**src/rtl/uart_tx_arbiter_if.sv**
```systemverilog
// Requester and transmitter signals of the UART TX arbiter.
// The slave side is the arbiter. The master side is the requesters plus the transmitter.
interface uart_tx_arbiter_if #(
   parameter int NUM_REQ   = 4,
   parameter int DAT_WIDTH = 8
);
   localparam int IDW = $clog2(NUM_REQ);

   logic [NUM_REQ-1:0]           req_valid;
   logic [NUM_REQ*DAT_WIDTH-1:0] req_data;
   logic [NUM_REQ-1:0]           req_last;
   logic [NUM_REQ-1:0]           req_ready;
   logic                         tx_send;
   logic [DAT_WIDTH-1:0]         tx_data;
   logic                         tx_busy;
   logic                         grant_valid;
   logic [IDW-1:0]               grant_id;

   modport master (
      output req_valid, req_data, req_last, tx_busy,
      input  req_ready, tx_send, tx_data, grant_valid, grant_id
   );

   modport slave (
      input  req_valid, req_data, req_last, tx_busy,
      output req_ready, tx_send, tx_data, grant_valid, grant_id
   );
endinterface

```
**src/rtl/uart_tx_arbiter.sv**
```systemverilog
// Round-robin, message-granular arbiter that shares one unbuffered UART transmitter.
// A grant lasts until the last byte clears the line, or until the holder stalls past IDLE_TIMEOUT.
module uart_tx_arbiter #(
   parameter int NUM_REQ      = 4,
   parameter int DAT_WIDTH    = 8,
   parameter int IDLE_TIMEOUT = 1024
) (
   input  logic            clk,
   input  logic            rst,
   uart_tx_arbiter_if.slave bus
);
   localparam int IDW = $clog2(NUM_REQ);
   localparam int TW  = (IDLE_TIMEOUT > 1) ? $clog2(IDLE_TIMEOUT) : 1;
   localparam logic [TW-1:0] TMO_LAST = TW'((IDLE_TIMEOUT > 0) ? IDLE_TIMEOUT - 1 : 0);

   localparam logic [1:0] S_IDLE      = 2'd0;
   localparam logic [1:0] S_LOCKED    = 2'd1;
   localparam logic [1:0] S_WAIT_BUSY = 2'd2;
   localparam logic [1:0] S_WAIT_DONE = 2'd3;

   logic [1:0]     state_q, state_d;
   logic [IDW-1:0] rr_ptr_q, rr_ptr_d;
   logic [IDW-1:0] grant_id_q, grant_id_d;
   logic           grant_valid_q, grant_valid_d;
   logic           last_q, last_d;
   logic [TW-1:0]  tmo_q, tmo_d;

   logic [NUM_REQ-1:0][DAT_WIDTH-1:0] req_arr;
   logic [IDW-1:0]                    win_id;
   logic                              sel_valid;
   logic                              locked;
   logic                              hs;

   // First valid index after p, wrapping; p itself is searched last.
   function automatic logic [IDW-1:0] rr_pick(input logic [NUM_REQ-1:0] v,
                                              input logic [IDW-1:0]     p);
      logic [IDW-1:0] sel;
      logic [IDW-1:0] cand;
      logic           hit;
      sel = '0;
      hit = 1'b0;
      for (int k = 1; k <= NUM_REQ; k++) begin
         cand = IDW'((int'(p) + k) % NUM_REQ);
         if (!hit && v[cand]) begin
            hit = 1'b1;
            sel = cand;
         end
      end
      return sel;
   endfunction

   assign req_arr   = bus.req_data;
   assign win_id    = rr_pick(bus.req_valid, rr_ptr_q);
   assign locked    = (state_q == S_LOCKED);
   assign sel_valid = bus.req_valid[grant_id_q];
   assign hs        = locked && sel_valid && !bus.tx_busy;

   assign bus.tx_send     = hs;
   assign bus.req_ready   = hs ? (NUM_REQ'(1) << grant_id_q) : '0;
   assign bus.tx_data     = locked ? req_arr[grant_id_q] : '0;
   assign bus.grant_valid = grant_valid_q;
   assign bus.grant_id    = grant_id_q;

   always_comb begin
      state_d       = state_q;
      rr_ptr_d      = rr_ptr_q;
      grant_id_d    = grant_id_q;
      grant_valid_d = grant_valid_q;
      last_d        = last_q;
      tmo_d         = tmo_q;
      case (state_q)
         S_IDLE: begin
            if (|bus.req_valid) begin
               state_d       = S_LOCKED;
               grant_id_d    = win_id;
               rr_ptr_d      = win_id;
               grant_valid_d = 1'b1;
               tmo_d         = '0;
            end
         end
         S_LOCKED: begin
            if (hs) begin
               last_d  = bus.req_last[grant_id_q];
               tmo_d   = '0;
               state_d = S_WAIT_BUSY;
            end else if (!sel_valid && IDLE_TIMEOUT != 0) begin
               // Stalled holder: revoke. rr_ptr stays on it so it ranks last next time.
               if (tmo_q == TMO_LAST) begin
                  state_d       = S_IDLE;
                  grant_valid_d = 1'b0;
                  grant_id_d    = '0;
               end else begin
                  tmo_d = tmo_q + TW'(1);
               end
            end
         end
         S_WAIT_BUSY: state_d = S_WAIT_DONE;
         S_WAIT_DONE: begin
            if (!bus.tx_busy) begin
               if (last_q) begin
                  state_d       = S_IDLE;
                  grant_valid_d = 1'b0;
                  grant_id_d    = '0;
               end else begin
                  state_d = S_LOCKED;
                  tmo_d   = '0;
               end
            end
         end
         default: state_d = S_IDLE;
      endcase
   end

   always_ff @(posedge clk) begin
      if (rst) begin
         state_q       <= S_IDLE;
         rr_ptr_q      <= IDW'(NUM_REQ - 1);
         grant_id_q    <= '0;
         grant_valid_q <= 1'b0;
         last_q        <= 1'b0;
         tmo_q         <= '0;
      end else begin
         state_q       <= state_d;
         rr_ptr_q      <= rr_ptr_d;
         grant_id_q    <= grant_id_d;
         grant_valid_q <= grant_valid_d;
         last_q        <= last_d;
         tmo_q         <= tmo_d;
      end
   end
endmodule

```
**src/flat_wrapper.sv**
```systemverilog
// flat-port wrapper written by rule: the top's interface ports become plain ports
module uart_tx_arbiter_flat 
#(
   parameter int NUM_REQ      = 4,
   parameter int DAT_WIDTH    = 8,
   parameter int IDLE_TIMEOUT = 1024
)
  (clk, rst, bus_req_valid, bus_req_data, bus_req_last, bus_tx_busy, bus_req_ready, bus_tx_send, bus_tx_data, bus_grant_valid, bus_grant_id);
  uart_tx_arbiter_if #(.NUM_REQ(NUM_REQ), .DAT_WIDTH(DAT_WIDTH)) bus_i ();
  input  logic clk;
  input  logic rst;
  input wire logic [$bits(bus_i.req_valid)-1:0] bus_req_valid;
  input wire logic [$bits(bus_i.req_data)-1:0] bus_req_data;
  input wire logic [$bits(bus_i.req_last)-1:0] bus_req_last;
  input wire logic [$bits(bus_i.tx_busy)-1:0] bus_tx_busy;
  output wire logic [$bits(bus_i.req_ready)-1:0] bus_req_ready;
  output wire logic [$bits(bus_i.tx_send)-1:0] bus_tx_send;
  output wire logic [$bits(bus_i.tx_data)-1:0] bus_tx_data;
  output wire logic [$bits(bus_i.grant_valid)-1:0] bus_grant_valid;
  output wire logic [$bits(bus_i.grant_id)-1:0] bus_grant_id;
  assign bus_i.req_valid = bus_req_valid;
  assign bus_i.req_data = bus_req_data;
  assign bus_i.req_last = bus_req_last;
  assign bus_i.tx_busy = bus_tx_busy;
  assign bus_req_ready = bus_i.req_ready;
  assign bus_tx_send = bus_i.tx_send;
  assign bus_tx_data = bus_i.tx_data;
  assign bus_grant_valid = bus_i.grant_valid;
  assign bus_grant_id = bus_i.grant_id;
  uart_tx_arbiter #(.NUM_REQ(NUM_REQ), .DAT_WIDTH(DAT_WIDTH), .IDLE_TIMEOUT(IDLE_TIMEOUT)) u_core (.clk(clk), .rst(rst), .bus(bus_i));
endmodule
```
**config.mk**
```make
export PLATFORM = asap7
export DESIGN_NAME = uart_tx_arbiter_flat
export DESIGN_NICKNAME = d
export VERILOG_FILES = /design/src/rtl/uart_tx_arbiter_if.sv /design/src/rtl/uart_tx_arbiter.sv /design/src/flat_wrapper.sv
export SDC_FILE = /design/constraint.sdc
export NUM_CORES = 1
export LEC_CHECK = 0
export BUFFER_PORTS_ARGS = -buffer_cell BUFx2_ASAP7_75t_R
export CAP_MARGIN = 10
export CORE_UTILIZATION = 55
export CORNER = BC
export CTS_BUF_LIST = BUFx2_ASAP7_75t_R BUFx4_ASAP7_75t_R BUFx8_ASAP7_75t_R
export CTS_CLUSTER_SIZE = 8
export DETAILED_ROUTE_END_ITERATION = 8
export PLACE_DENSITY = 0.84
export SLEW_MARGIN = 20
export SYNTH_ARGS = -nofsm -noshare
export SYNTH_HDL_FRONTEND = slang
export SYNTH_SLANG_ARGS = --single-unit
```
**constraint.sdc**
```tcl
# times in ps, capacitances in fF
create_clock -name clk -period 568 [get_ports clk]
set_input_delay 56.8 -clock clk [delete_from_list [all_inputs] [get_ports clk]]
set_output_delay 56.8 -clock clk [all_outputs]
set_load 5 [all_outputs]
```
==> qor.csv, run 1 <==
stage,metric,value,unit
status,status,finished clean,
yosys,top_reg_cell synth,DFFHQNx1,
yosys,mean post-synth cell area,0.107,um^2
power,Sw Share,36.4,%
power,clock share of power,17.4,%
drt,drt first pass iters,4,
drt,DR iter-0 viols,82,
yosys,asr flop ratio synth,0,%
power,Worst IR Drop VDD,1.94,mV
setup_path,Setup crit start kind,flop,
drt,WL/cell,1.54,um
cells_and_area,Final Util,69.5,%
setup_path,Critical Path RT,511,ps
clock_tree,CTS Hold Bufs,0,
setup_path,Critical path buffers and inverters,3,
drt,M4 WL,48,um
sta,Tcrit/Tclk final,62.4,%
sta,final setup violation count,0,
grt,GRT Residual Overflow,0,
setup_path,Worst EP arrival,298,ps
grt,number of global-route vias before repair,1993,
yosys,post-synthesis cell area,22.3,um^2
placement,I/O Buffers,58,
yosys,most frequent cells after synthesis,"AO21x1, INVx1, AND2x2",
sta,final setup margin,213,ps
setup_path,"Max stage delay cell, worst path",DFFHQNx1,
power,switching power,0.0630,mW
power,combinational share of power,47.8,%
sta,FMAX,2820,MHz
drt,top sig layer,M5,
sta,Final Max Tran Viols,0,
grt,largest net degree at the start of global routing,29,
grt,first-pass GRT wire length,779,um
sta,Final Hold Vio Count,0,
sta,RSZ-0062 raised after global routing,false,
die,die width,8.37,um
placement,Final Wtd Congestion,0.492,
setup_path,Max stage delay on crit path,68,ps
yosys,Synth area leader,DFFHQNx1,
clock_tree,CTS Buffer Depth,2,
drt,antenna-violating nets left,0,
grt,overall routing resource usage,8.57,%
yosys,XOR/XNOR Fraction of Synth Area,0,%
setup_path,Worst path top cell family by delay,buffers and inverters,
drt,via count,2033,
cells_and_area,fin nets,303,
yosys,post-synthesis simple-gate area fraction,31.5,%
sta,max_slew headroom,58.2,%
hold_path,hold wc startpoint,rst,
die,boundary pin count,59,
cells_and_area,n_diodes,0,
cells_and_area,area grow syn2layout,22.1,%
setup_path,worst setup path start,u_core.bus.grant_id[1]$_SDFFE_PP0P_,
run,Max Cap Viol,0,
yosys,synth top area cells,"DFFHQNx1, AO21x1, AND2x2, OA211x2, INVx1",
cells_and_area,FILL cells,250,
yosys,YS warnings,1,
clock_tree,H-tree depth,1,
setup_path,worst path cell trace,INVx1 -> OA211x2 -> OR3x1 -> OR2x2 -> INVx2 -> AND3x1 -> BUFx2,
drt,Via density,6.67,
hold_path,Hold Crit Class,in -> reg,
yosys,compound-cell area share of the yosys netlist,34.3,%
clock_tree,post-CTS resize count,0,
setup_path,Crit. End Element,primary output,
clock_tree,post-CTS setup buffers,0,
clock_tree,latest clock arrival within the worst-skew pair,33,ps
setup_path,FF-to-FF path depth,6,
die,full die area,70.1,um^2
setup_path,CP Max Fanout,14,
power,sequential share of power,34.9,%
setup_path,WS Path Type,reg -> out,
yosys,Synth top area share,23.5,%
die,initial core utilization,56.9,%
hold_path,hold path cells,2,
die,Die H,8.37,um
clock_tree,TritonCTS Buffers,3,
yosys,Gate Count Post-Synth,209,
yosys,post-synthesis sequential element count,18,
clock_tree,CTS root buf,BUFx2,
sta,TNS Setup,0,ps
power,PD cells,6350,nW/um^2
sta,min Tclk post-route,355,ps
drt,WL M2,155,um
clock_tree,TritonCTS clock tree,done,
power,leak pwr,16.9,nW
placement,Detail Placement HPWL,379,um
sta,Slew @ Worst Pin,134,ps
yosys,Post-Syn Nets,252,
cells_and_area,share of cells above drive strength 1,45.6,%
drt,WL M3,228,um
setup_path,Crit Reg-Reg Startpoint,u_core.bus.grant_id[1]$_SDFFE_PP0P_,
sta,clock skew,2.20,ps
placement,DP Worst Slack,252,ps
setup_path,Crit. path cell count,7,
yosys,Adder-Cell Fraction of Synth Area,0,%
yosys,most frequent cell after synthesis,AO21x1,
die,CORE AREA,39.2,um^2
die,row cnt,23,
clock_tree,Clock Sinks,18,
drt,# DRC,0,
power,P_int,0.110,mW
clock_tree,"Reg clk slew, reported paths",23,ps
drt,final WL,471,um
yosys,largest family of logic cells by synthesized area,compound AO/OA/AOI/OAI gates,
yosys,Yosys cell types,28,
yosys,sequential share of the synthesized area,23.5,%
## state kept, by name, summed over array words and instances (netlist names)
| name | flops |
|---|---|
| u_core.bus.grant_valid | 1 |
| u_core.rr_ptr_q | 2 |
| u_core.bus.grant_id | 2 |
| u_core.tmo_q | 10 |
| u_core.last_q | 1 |
| u_core.state_q | 2 |
## cell type report
| type | instances | area, um^2 | share of cell area [%] |
|---|---|---|---|
| tap | 46 | 1.34 | 4.92 |
| timing repair buffer | 58 | 4.23 | 15.5 |
| clock buffer | 4 | 0.394 | 1.44 |
| sequential | 18 | 5.25 | 19.2 |
| multi-input combinational | 148 | 14.7 | 53.9 |
| inverter | 31 | 1.37 | 5.02 |
## kinds of logic (layout without fill, tap and decap cells)
group	Yosys count	count (layout)
flops	18	18
buf+inv	43	93
simple gates	77	77
compound gates	71	71
## worst paths after layout
check / to / slack, ps
max: bus_req_ready[0] / 213
min reg2reg: u_core.last_q$_SDFFE_PP0P_ / 46
min: u_core.tmo_q[0]$_SDFFE_PP0P_ / 39
max reg2reg: u_core.tmo_q[3]$_SDFFE_PP0P_ / 281
## cells in the final DEF (no fill, tap or decap), drive strengths merged
cell type and count:
AND2 21, AND3 10, AND5 2, AO21 31, AO22 2, AO221 3, AO32 9, AOI21 2
AOI211 2, BUF 62, DFFHQN 18, INV 31, NAND2 7, NAND3 1, NOR2 5, NOR3 1
OA21 5, OA211 14, OA31 1, OAI21 2, OR2 11, OR3 14, OR4 5
## power groups by stage
stage / clock, mW / sequential, mW / combinational, mW
finish: 0.0301 / 0.0604 / 0.0827
global route: 0.0320 / 0.0610 / 0.0860
CTS: 0.0303 / 0.0604 / 0.0831
detailed placement: 0 / 0.0624 / 0.0829
global placement: 0 / 0.0624 / 0.0822
floorplan: 0 / 0.0578 / 0.0739
## stage by stage
stage | std cells | hold slack [ps] | cell area (um^2) | total power, mW
6_report | 305 | 38.6 | 27.3 | 0.173
5_1_grt | 305 | 37.9 | 27.3 | 0.179
4_1_cts | 305 | 38.9 | 27.3 | 0.174
3_5_place_dp | 301 | 45.8 | 26.9 | 0.145
3_3_place_gp | 301 | 45.5 | 26.9 | 0.145
2_1_floorplan | 209 | 42.7 | 22.3 | 0.132
## metal layers
layer | GRT usage, % | vias up
M6 | 0 | 0
M3 | 17.2 | 142
M1 | - | 839
M2 | 16.1 | 1008
M4 | 3.99 | 44
M5 | 4.76 | 0
M7 | 0 | -
(Power assumes the default switching activity.)
==> inputs of run 2 (changes only) <==
--- a/config.mk
+++ b/config.mk
@@ -7,12 +7,12 @@
 export LEC_CHECK = 0
 export BUFFER_PORTS_ARGS = -buffer_cell BUFx2_ASAP7_75t_R
 export CAP_MARGIN = 10
-export CORE_UTILIZATION = 55
+export CORE_UTILIZATION = 53
 export CORNER = BC
 export CTS_BUF_LIST = BUFx2_ASAP7_75t_R BUFx4_ASAP7_75t_R BUFx8_ASAP7_75t_R
 export CTS_CLUSTER_SIZE = 8
 export DETAILED_ROUTE_END_ITERATION = 8
-export PLACE_DENSITY = 0.84
+export PLACE_DENSITY = 0.81
 export SLEW_MARGIN = 20
 export SYNTH_ARGS = -nofsm -noshare
 export SYNTH_HDL_FRONTEND = slang
==> constraint.sdc (replaced) <==
# times in ps, capacitances in fF
create_clock -name clk -period 350 [get_ports clk]
set_input_delay 35 -clock clk [delete_from_list [all_inputs] [get_ports clk]]
set_output_delay 35 -clock clk [all_outputs]
set_load 5 [all_outputs]
==> run 2 against run 1 <==
  * Die area up 2.9%
  * Worst setup slack worse by 160 ps
  * Critical endpoint is now bus_tx_data[2]
  * Largest power group unchanged
  * Clock skew up 0.36 ps
==> qor.csv, run 2 (same netlist as run 1, synthesis figures left out) <==
stage,metric,value,unit
power,leak pwr,17.1,nW
die,CORE AREA,39.9,um^2
grt,first-pass GRT wire length,779,um
hold_path,Hold Path Sink,u_core.tmo_q[0]$_SDFFE_PP0P_,
setup_path,FF-to-FF path depth,6,
sta,tightest hold margin,16.3,ps
grt,largest net degree at the start of global routing,20,
sta,final setup violation count,0,
clock_tree,CTS root buf,BUFx2,
setup_path,"Max stage delay cell, worst path",DFFHQNx1,
die,initial core utilization,56.0,%
die,Die H,8.49,um
cells_and_area,Final Util,68.8,%
sta,Final Max Tran Viols,0,
status,status,finished clean,
clock_tree,latest clock arrival within the worst-skew pair,33,ps
placement,Final Wtd Congestion,0.492,
setup_path,Critical Path RT,315,ps
setup_path,R2R Path End,u_core.tmo_q[7]$_SDFFE_PP0P_,
grt,GRT Residual Overflow,0,
run,Max Cap Viol,0,
cells_and_area,FILL cells,239,
cells_and_area,area grow syn2layout,22.9,%
sta,RSZ-0062 raised after global routing,false,
sta,final setup margin,54.0,ps
clock_tree,TritonCTS clock tree,done,
cells_and_area,fin nets,305,
cells_and_area,share of cells above drive strength 1,46.0,%
cells_and_area,largest reg by FF count,u_core.tmo_q,
setup_path,Worst EP arrival,261,ps
sta,clock skew,2.56,ps
cells_and_area,most frequent cells in the layout,"BUFx2, AO21x1, INVx1",
drt,drt first pass iters,5,
setup_path,R2R Setup Slk,101,ps
drt,Via density,6.70,
drt,antenna-violating nets left,0,
setup_path,Crit. path cell count,5,
clock_tree,CTS Buffer Depth,2,
hold_path,hold path cells,2,
drt,DR iter-0 viols,56,
hold_path,Hold Crit Class,in -> reg,
setup_path,Max stage delay on crit path,75,ps
power,Worst IR Drop VDD,3.12,mV
placement,I/O Buffers,58,
sta,FMAX,3380,MHz
setup_path,Worst path top cell family by delay,buffers and inverters,
sta,TNS Setup,0,ps
setup_path,Crit Reg-Reg Startpoint,u_core.bus.grant_id[0]$_SDFFE_PP0P_,
die,full die area,72.1,um^2
sta,Final Hold Vio Count,0,
drt,via count,2057,
grt,overall routing resource usage,8.40,%
sta,min Tclk post-route,296,ps
placement,Detail Placement HPWL,379,um
drt,final WL,466,um
drt,# DRC,0,
sta,Slew @ Worst Pin,96.7,ps
setup_path,worst path cell trace,INVx1 -> AO21x1 -> OR2x2 -> OA211x2 -> BUFx2,
setup_path,Critical path buffers and inverters,2,
power,sequential share of power,34.0,%
hold_path,hold wc startpoint,rst,
placement,DP Worst Slack,95.4,ps
cells_and_area,max FFs per register,10,
cells_and_area,"most common cell after layout, fill and taps aside",BUFx2,
power,switching power,0.103,mW
power,total power,0.283,mW
power,combinational share of power,48.4,%
die,row cnt,23,
die,boundary pin count,59,
power,Sw Share,36.4,%
die,die width,8.49,um
drt,WL/cell,1.52,um
setup_path,WS Path Type,reg -> out,
setup_path,CP Max Fanout,19,
grt,number of global-route vias before repair,1952,
sta,max_slew headroom,69.8,%
sta,Tcrit/Tclk final,84.6,%
clock_tree,post-CTS resize count,0,
cells_and_area,n_diodes,0,
power,PD cells,10300,nW/um^2
power,clock share of power,17.6,%
clock_tree,Clock Sinks,18,
power,P_int,0.180,mW
clock_tree,"Reg clk slew, reported paths",24,ps
clock_tree,CTS Hold Bufs,0,
clock_tree,TritonCTS Buffers,3,
clock_tree,H-tree depth,1,
clock_tree,post-CTS setup buffers,0,
setup_path,Crit. End Element,primary output,
setup_path,Setup crit start kind,flop,
==> run 2: cell count changes in the layout (fill, tap and decap cells not counted) <==
cell / before / now
BUFx3: 0 / 2
==> run 2: layer usage <==
layer	routed length, um	GRT usage [%]
M6	0	0
M2	152	15.4
M5	38	4.63
M7	0	0
M3	223	17.2
M4	52	3.93
==> run 2: how the worst max path moves through the flow <==
stage                                                    from                to  slack (ps)
after floorplan           u_core.bus.grant_id[1]$_SDFFE_PP0P_  bus_req_ready[0]         131
after global placement    u_core.bus.grant_id[0]$_SDFFE_PP0P_    bus_tx_data[6]          95
after detailed placement  u_core.bus.grant_id[0]$_SDFFE_PP0P_    bus_tx_data[2]          95
after CTS                 u_core.bus.grant_id[0]$_SDFFE_PP0P_    bus_tx_data[6]          55
after global routing      u_core.bus.grant_id[0]$_SDFFE_PP0P_    bus_tx_data[5]          45
final                     u_core.bus.grant_id[0]$_SDFFE_PP0P_    bus_tx_data[2]          54
==> run 2: per-stage QoR <==
step                cell area [um^2]  instances
floorplan                       22.3        209
global placement                27.1        303
detailed placement              27.1        303
CTS                             27.5        307
global route                    27.5        307
finish                          27.5        307
==> run 2: power by group through the flow <==
stage,registers [mW],clock network (mW),logic (mW)
after detailed placement,0.0993,0,0.137
after floorplan,0.0937,0,0.120
after global routing,0.0969,0.0520,0.142
after CTS,0.0962,0.0495,0.137
after global placement,0.0994,0,0.136
final,0.0962,0.0496,0.137
==> run 2: final cells by class <==
type                    instances  area, um^2  area share (%)
multi-input cells             148        14.7            53.5
flip-flops and latches         18        5.25            19.1
repair buffers                 60        4.40            16.0
inverters                      31        1.37            4.99
well taps                      46        1.34            4.89
clock buffers                   4       0.394            1.43
==> inputs of run 3 (changes only) <==
==> constraint.sdc (replaced) <==
# times in ps, capacitances in fF
create_clock -name clk -period 280 [get_ports clk]
set_input_delay 28 -clock clk [delete_from_list [all_inputs] [get_ports clk]]
set_output_delay 28 -clock clk [all_outputs]
set_load 5 [all_outputs]
==> run 3 against run 2 <==
  * Worst setup slack worse by 31 ps
  * Power grew 25%
  * Critical path depth grew 2
  * Utilization grew 0.22 points
  * Cell area rose by 0.32%
  * Worst hold slack worse by 6.1 ps
  * Clock power up 24%
  * Critical endpoint is now bus_req_ready[1]
  * Highest routed layer unchanged
==> qor.csv, run 3 (same netlist as run 1, synthesis figures left out) <==
stage,metric,value,unit
status,status,finished clean,
drt,via count,2034,
grt,overall routing resource usage,8.50,%
sta,tightest hold margin,10.1,ps
clock_tree,H-tree depth,1,
setup_path,R2R Setup Slk,56,ps
drt,WL/cell,1.52,um
cells_and_area,FILL cells,238,
sta,Tcrit/Tclk final,91.7,%
cells_and_area,share of cells above drive strength 1,46.2,%
setup_path,Worst EP arrival,229,ps
clock_tree,latest clock arrival within the worst-skew pair,34,ps
setup_path,Crit. End Element,primary output,
setup_path,Setup crit start kind,flop,
power,leak pwr,17.2,nW
die,CORE AREA,39.9,um^2
clock_tree,TritonCTS Buffers,3,
placement,dpl cell area,27.1,um^2
setup_path,FF-to-FF path depth,6,
sta,max_slew headroom,71.1,%
grt,GRT Residual Overflow,0,
die,die width,8.49,um
drt,drt first pass iters,3,
die,row cnt,23,
sta,final setup margin,23.3,ps
sta,clock skew,2.90,ps
setup_path,Setup crit end,bus_req_ready[1],
setup_path,worst path cell trace,NAND2x1 -> OA211x2 -> OR3x1 -> OR2x2 -> INVx2 -> AND3x1 -> BUFx2,
grt,largest net degree at the start of global routing,24,
setup_path,"Max stage delay cell, worst path",DFFHQNx1,
placement,DP Worst Slack,52.5,ps
cells_and_area,area grow syn2layout,23.3,%
sta,Final Max Tran Viols,0,
sta,Final Hold Vio Count,0,
cells_and_area,fin nets,306,
drt,final WL,469,um
sta,min Tclk post-route,257,ps
cells_and_area,largest reg by FF count,u_core.tmo_q,
setup_path,Critical path buffers and inverters,2,
die,Die H,8.49,um
clock_tree,CTS root buf,BUFx2,
cells_and_area,max FFs per register,10,
sta,RSZ-0062 raised after global routing,false,
cells_and_area,n_diodes,0,
power,PD cells,12800,nW/um^2
setup_path,Max stage delay on crit path,54,ps
power,total power,0.353,mW
clock_tree,post-CTS resize count,0,
placement,I/O Buffers,58,
sta,Slew @ Worst Pin,92.5,ps
drt,antenna-violating nets left,0,
setup_path,Critical Path RT,252,ps
sta,final setup violation count,0,
cells_and_area,non-filler instance count after layout,308,
placement,cell count after placement,304,
setup_path,CP Max Fanout,6,
sta,TNS Setup,0,ps
clock_tree,CTS Buffer Depth,2,
power,Worst IR Drop VDD,4.53,mV
setup_path,WS Path Type,reg -> out,
setup_path,Crit. path cell count,7,
placement,Detail Placement HPWL,382,um
hold_path,Hold Crit Class,in -> reg,
setup_path,worst setup path start,u_core.bus.grant_id[0]$_SDFFE_PP0P_,
setup_path,Crit Reg-Reg Startpoint,u_core.state_q[0]$_SDFFE_PP0P_,
cells_and_area,"Design Area, Final",27.5,um^2
die,boundary pin count,59,
grt,number of global-route vias before repair,1986,
grt,first-pass GRT wire length,772,um
setup_path,R2R Path End,u_core.tmo_q[3]$_SDFFE_PP0P_,
placement,Final Wtd Congestion,0.494,
die,full die area,72.1,um^2
cells_and_area,Final Util,69.0,%
drt,Via density,6.60,
clock_tree,post-CTS setup buffers,0,
cells_and_area,"most common cell after layout, fill and taps aside",BUFx2,
drt,# DRC,0,
run,Max Cap Viol,0,
cells_and_area,most frequent cells in the layout,"BUFx2, AO21x1, INVx1",
sta,FMAX,3900,MHz
clock_tree,CTS Hold Bufs,0,
die,initial core utilization,56.0,%
drt,DR iter-0 viols,54,
hold_path,hold wc startpoint,rst,
clock_tree,TritonCTS clock tree,done,
setup_path,Worst path top cell family by delay,simple AND/OR/NAND/NOR gates,
clock_tree,Clock Sinks,18,
clock_tree,"Reg clk slew, reported paths",24,ps
run 3: changes by cell type in the layout (fill, tap and decap cells not counted), sizes merged:
cell / delta
BUF: +1
run 3: worst register-to-register path: stages (launching register included):
cell,delay [ps]
DFFHQNx1,54
INVx1,15
AND2x2,29
OA31x2,37
AO22x2,35
NOR2x1,23
AO32x1,24
run 3: worst min path at each step:
stage | endpoint | slack [ps] | cells past startpoint
floorplan | u_core.last_q$_SDFFE_PP0P_ | 43 | 1
global placement | u_core.last_q$_SDFFE_PP0P_ | 45 | 1
detailed placement | u_core.last_q$_SDFFE_PP0P_ | 46 | 1
CTS | u_core.tmo_q[0]$_SDFFE_PP0P_ | 9 | 2
global route | u_core.tmo_q[0]$_SDFFE_PP0P_ | 9 | 2
finish | u_core.tmo_q[0]$_SDFFE_PP0P_ | 10 | 2
run 3: area by class of cell:
| cell class | instances | area (um^2) | share of cell area [%] |
|---|---|---|---|
| Clock buffer | 4 | 0.394 | 1.43 |
| Sequential cell | 18 | 5.25 | 19.1 |
| Inverter | 31 | 1.37 | 4.98 |
| Multi-Input combinational cell | 148 | 14.7 | 53.4 |
| Timing Repair Buffer | 61 | 4.49 | 16.3 |
| Tap cell | 46 | 1.34 | 4.87 |
run 3: report_power, final:
part | leakage, nW | internal (mW) | switching [mW] | total (mW)
clock | 0.283 | 0.0306 | 0.0309 | 0.0614
combinational | 14.0 | 0.0879 | 0.0883 | 0.176
sequential | 2.89 | 0.107 | 0.00898 | 0.116
run 3: layer usage:
| metal | share of wire [%] | vias to the layer above | wire length, um | track usage [%] |
|---|---|---|---|---|
| M7 | 0 | - | 0 | 0 |
| M6 | 0 | 0 | 0 | 0 |
| M5 | 8.1 | 0 | 38 | 4.69 |
| M4 | 10 | 40 | 49 | 4.41 |
| M3 | 48 | 129 | 225 | 17.4 |
| M2 | 33 | 1020 | 155 | 15.1 |
| M1 | - | 845 | - | - |
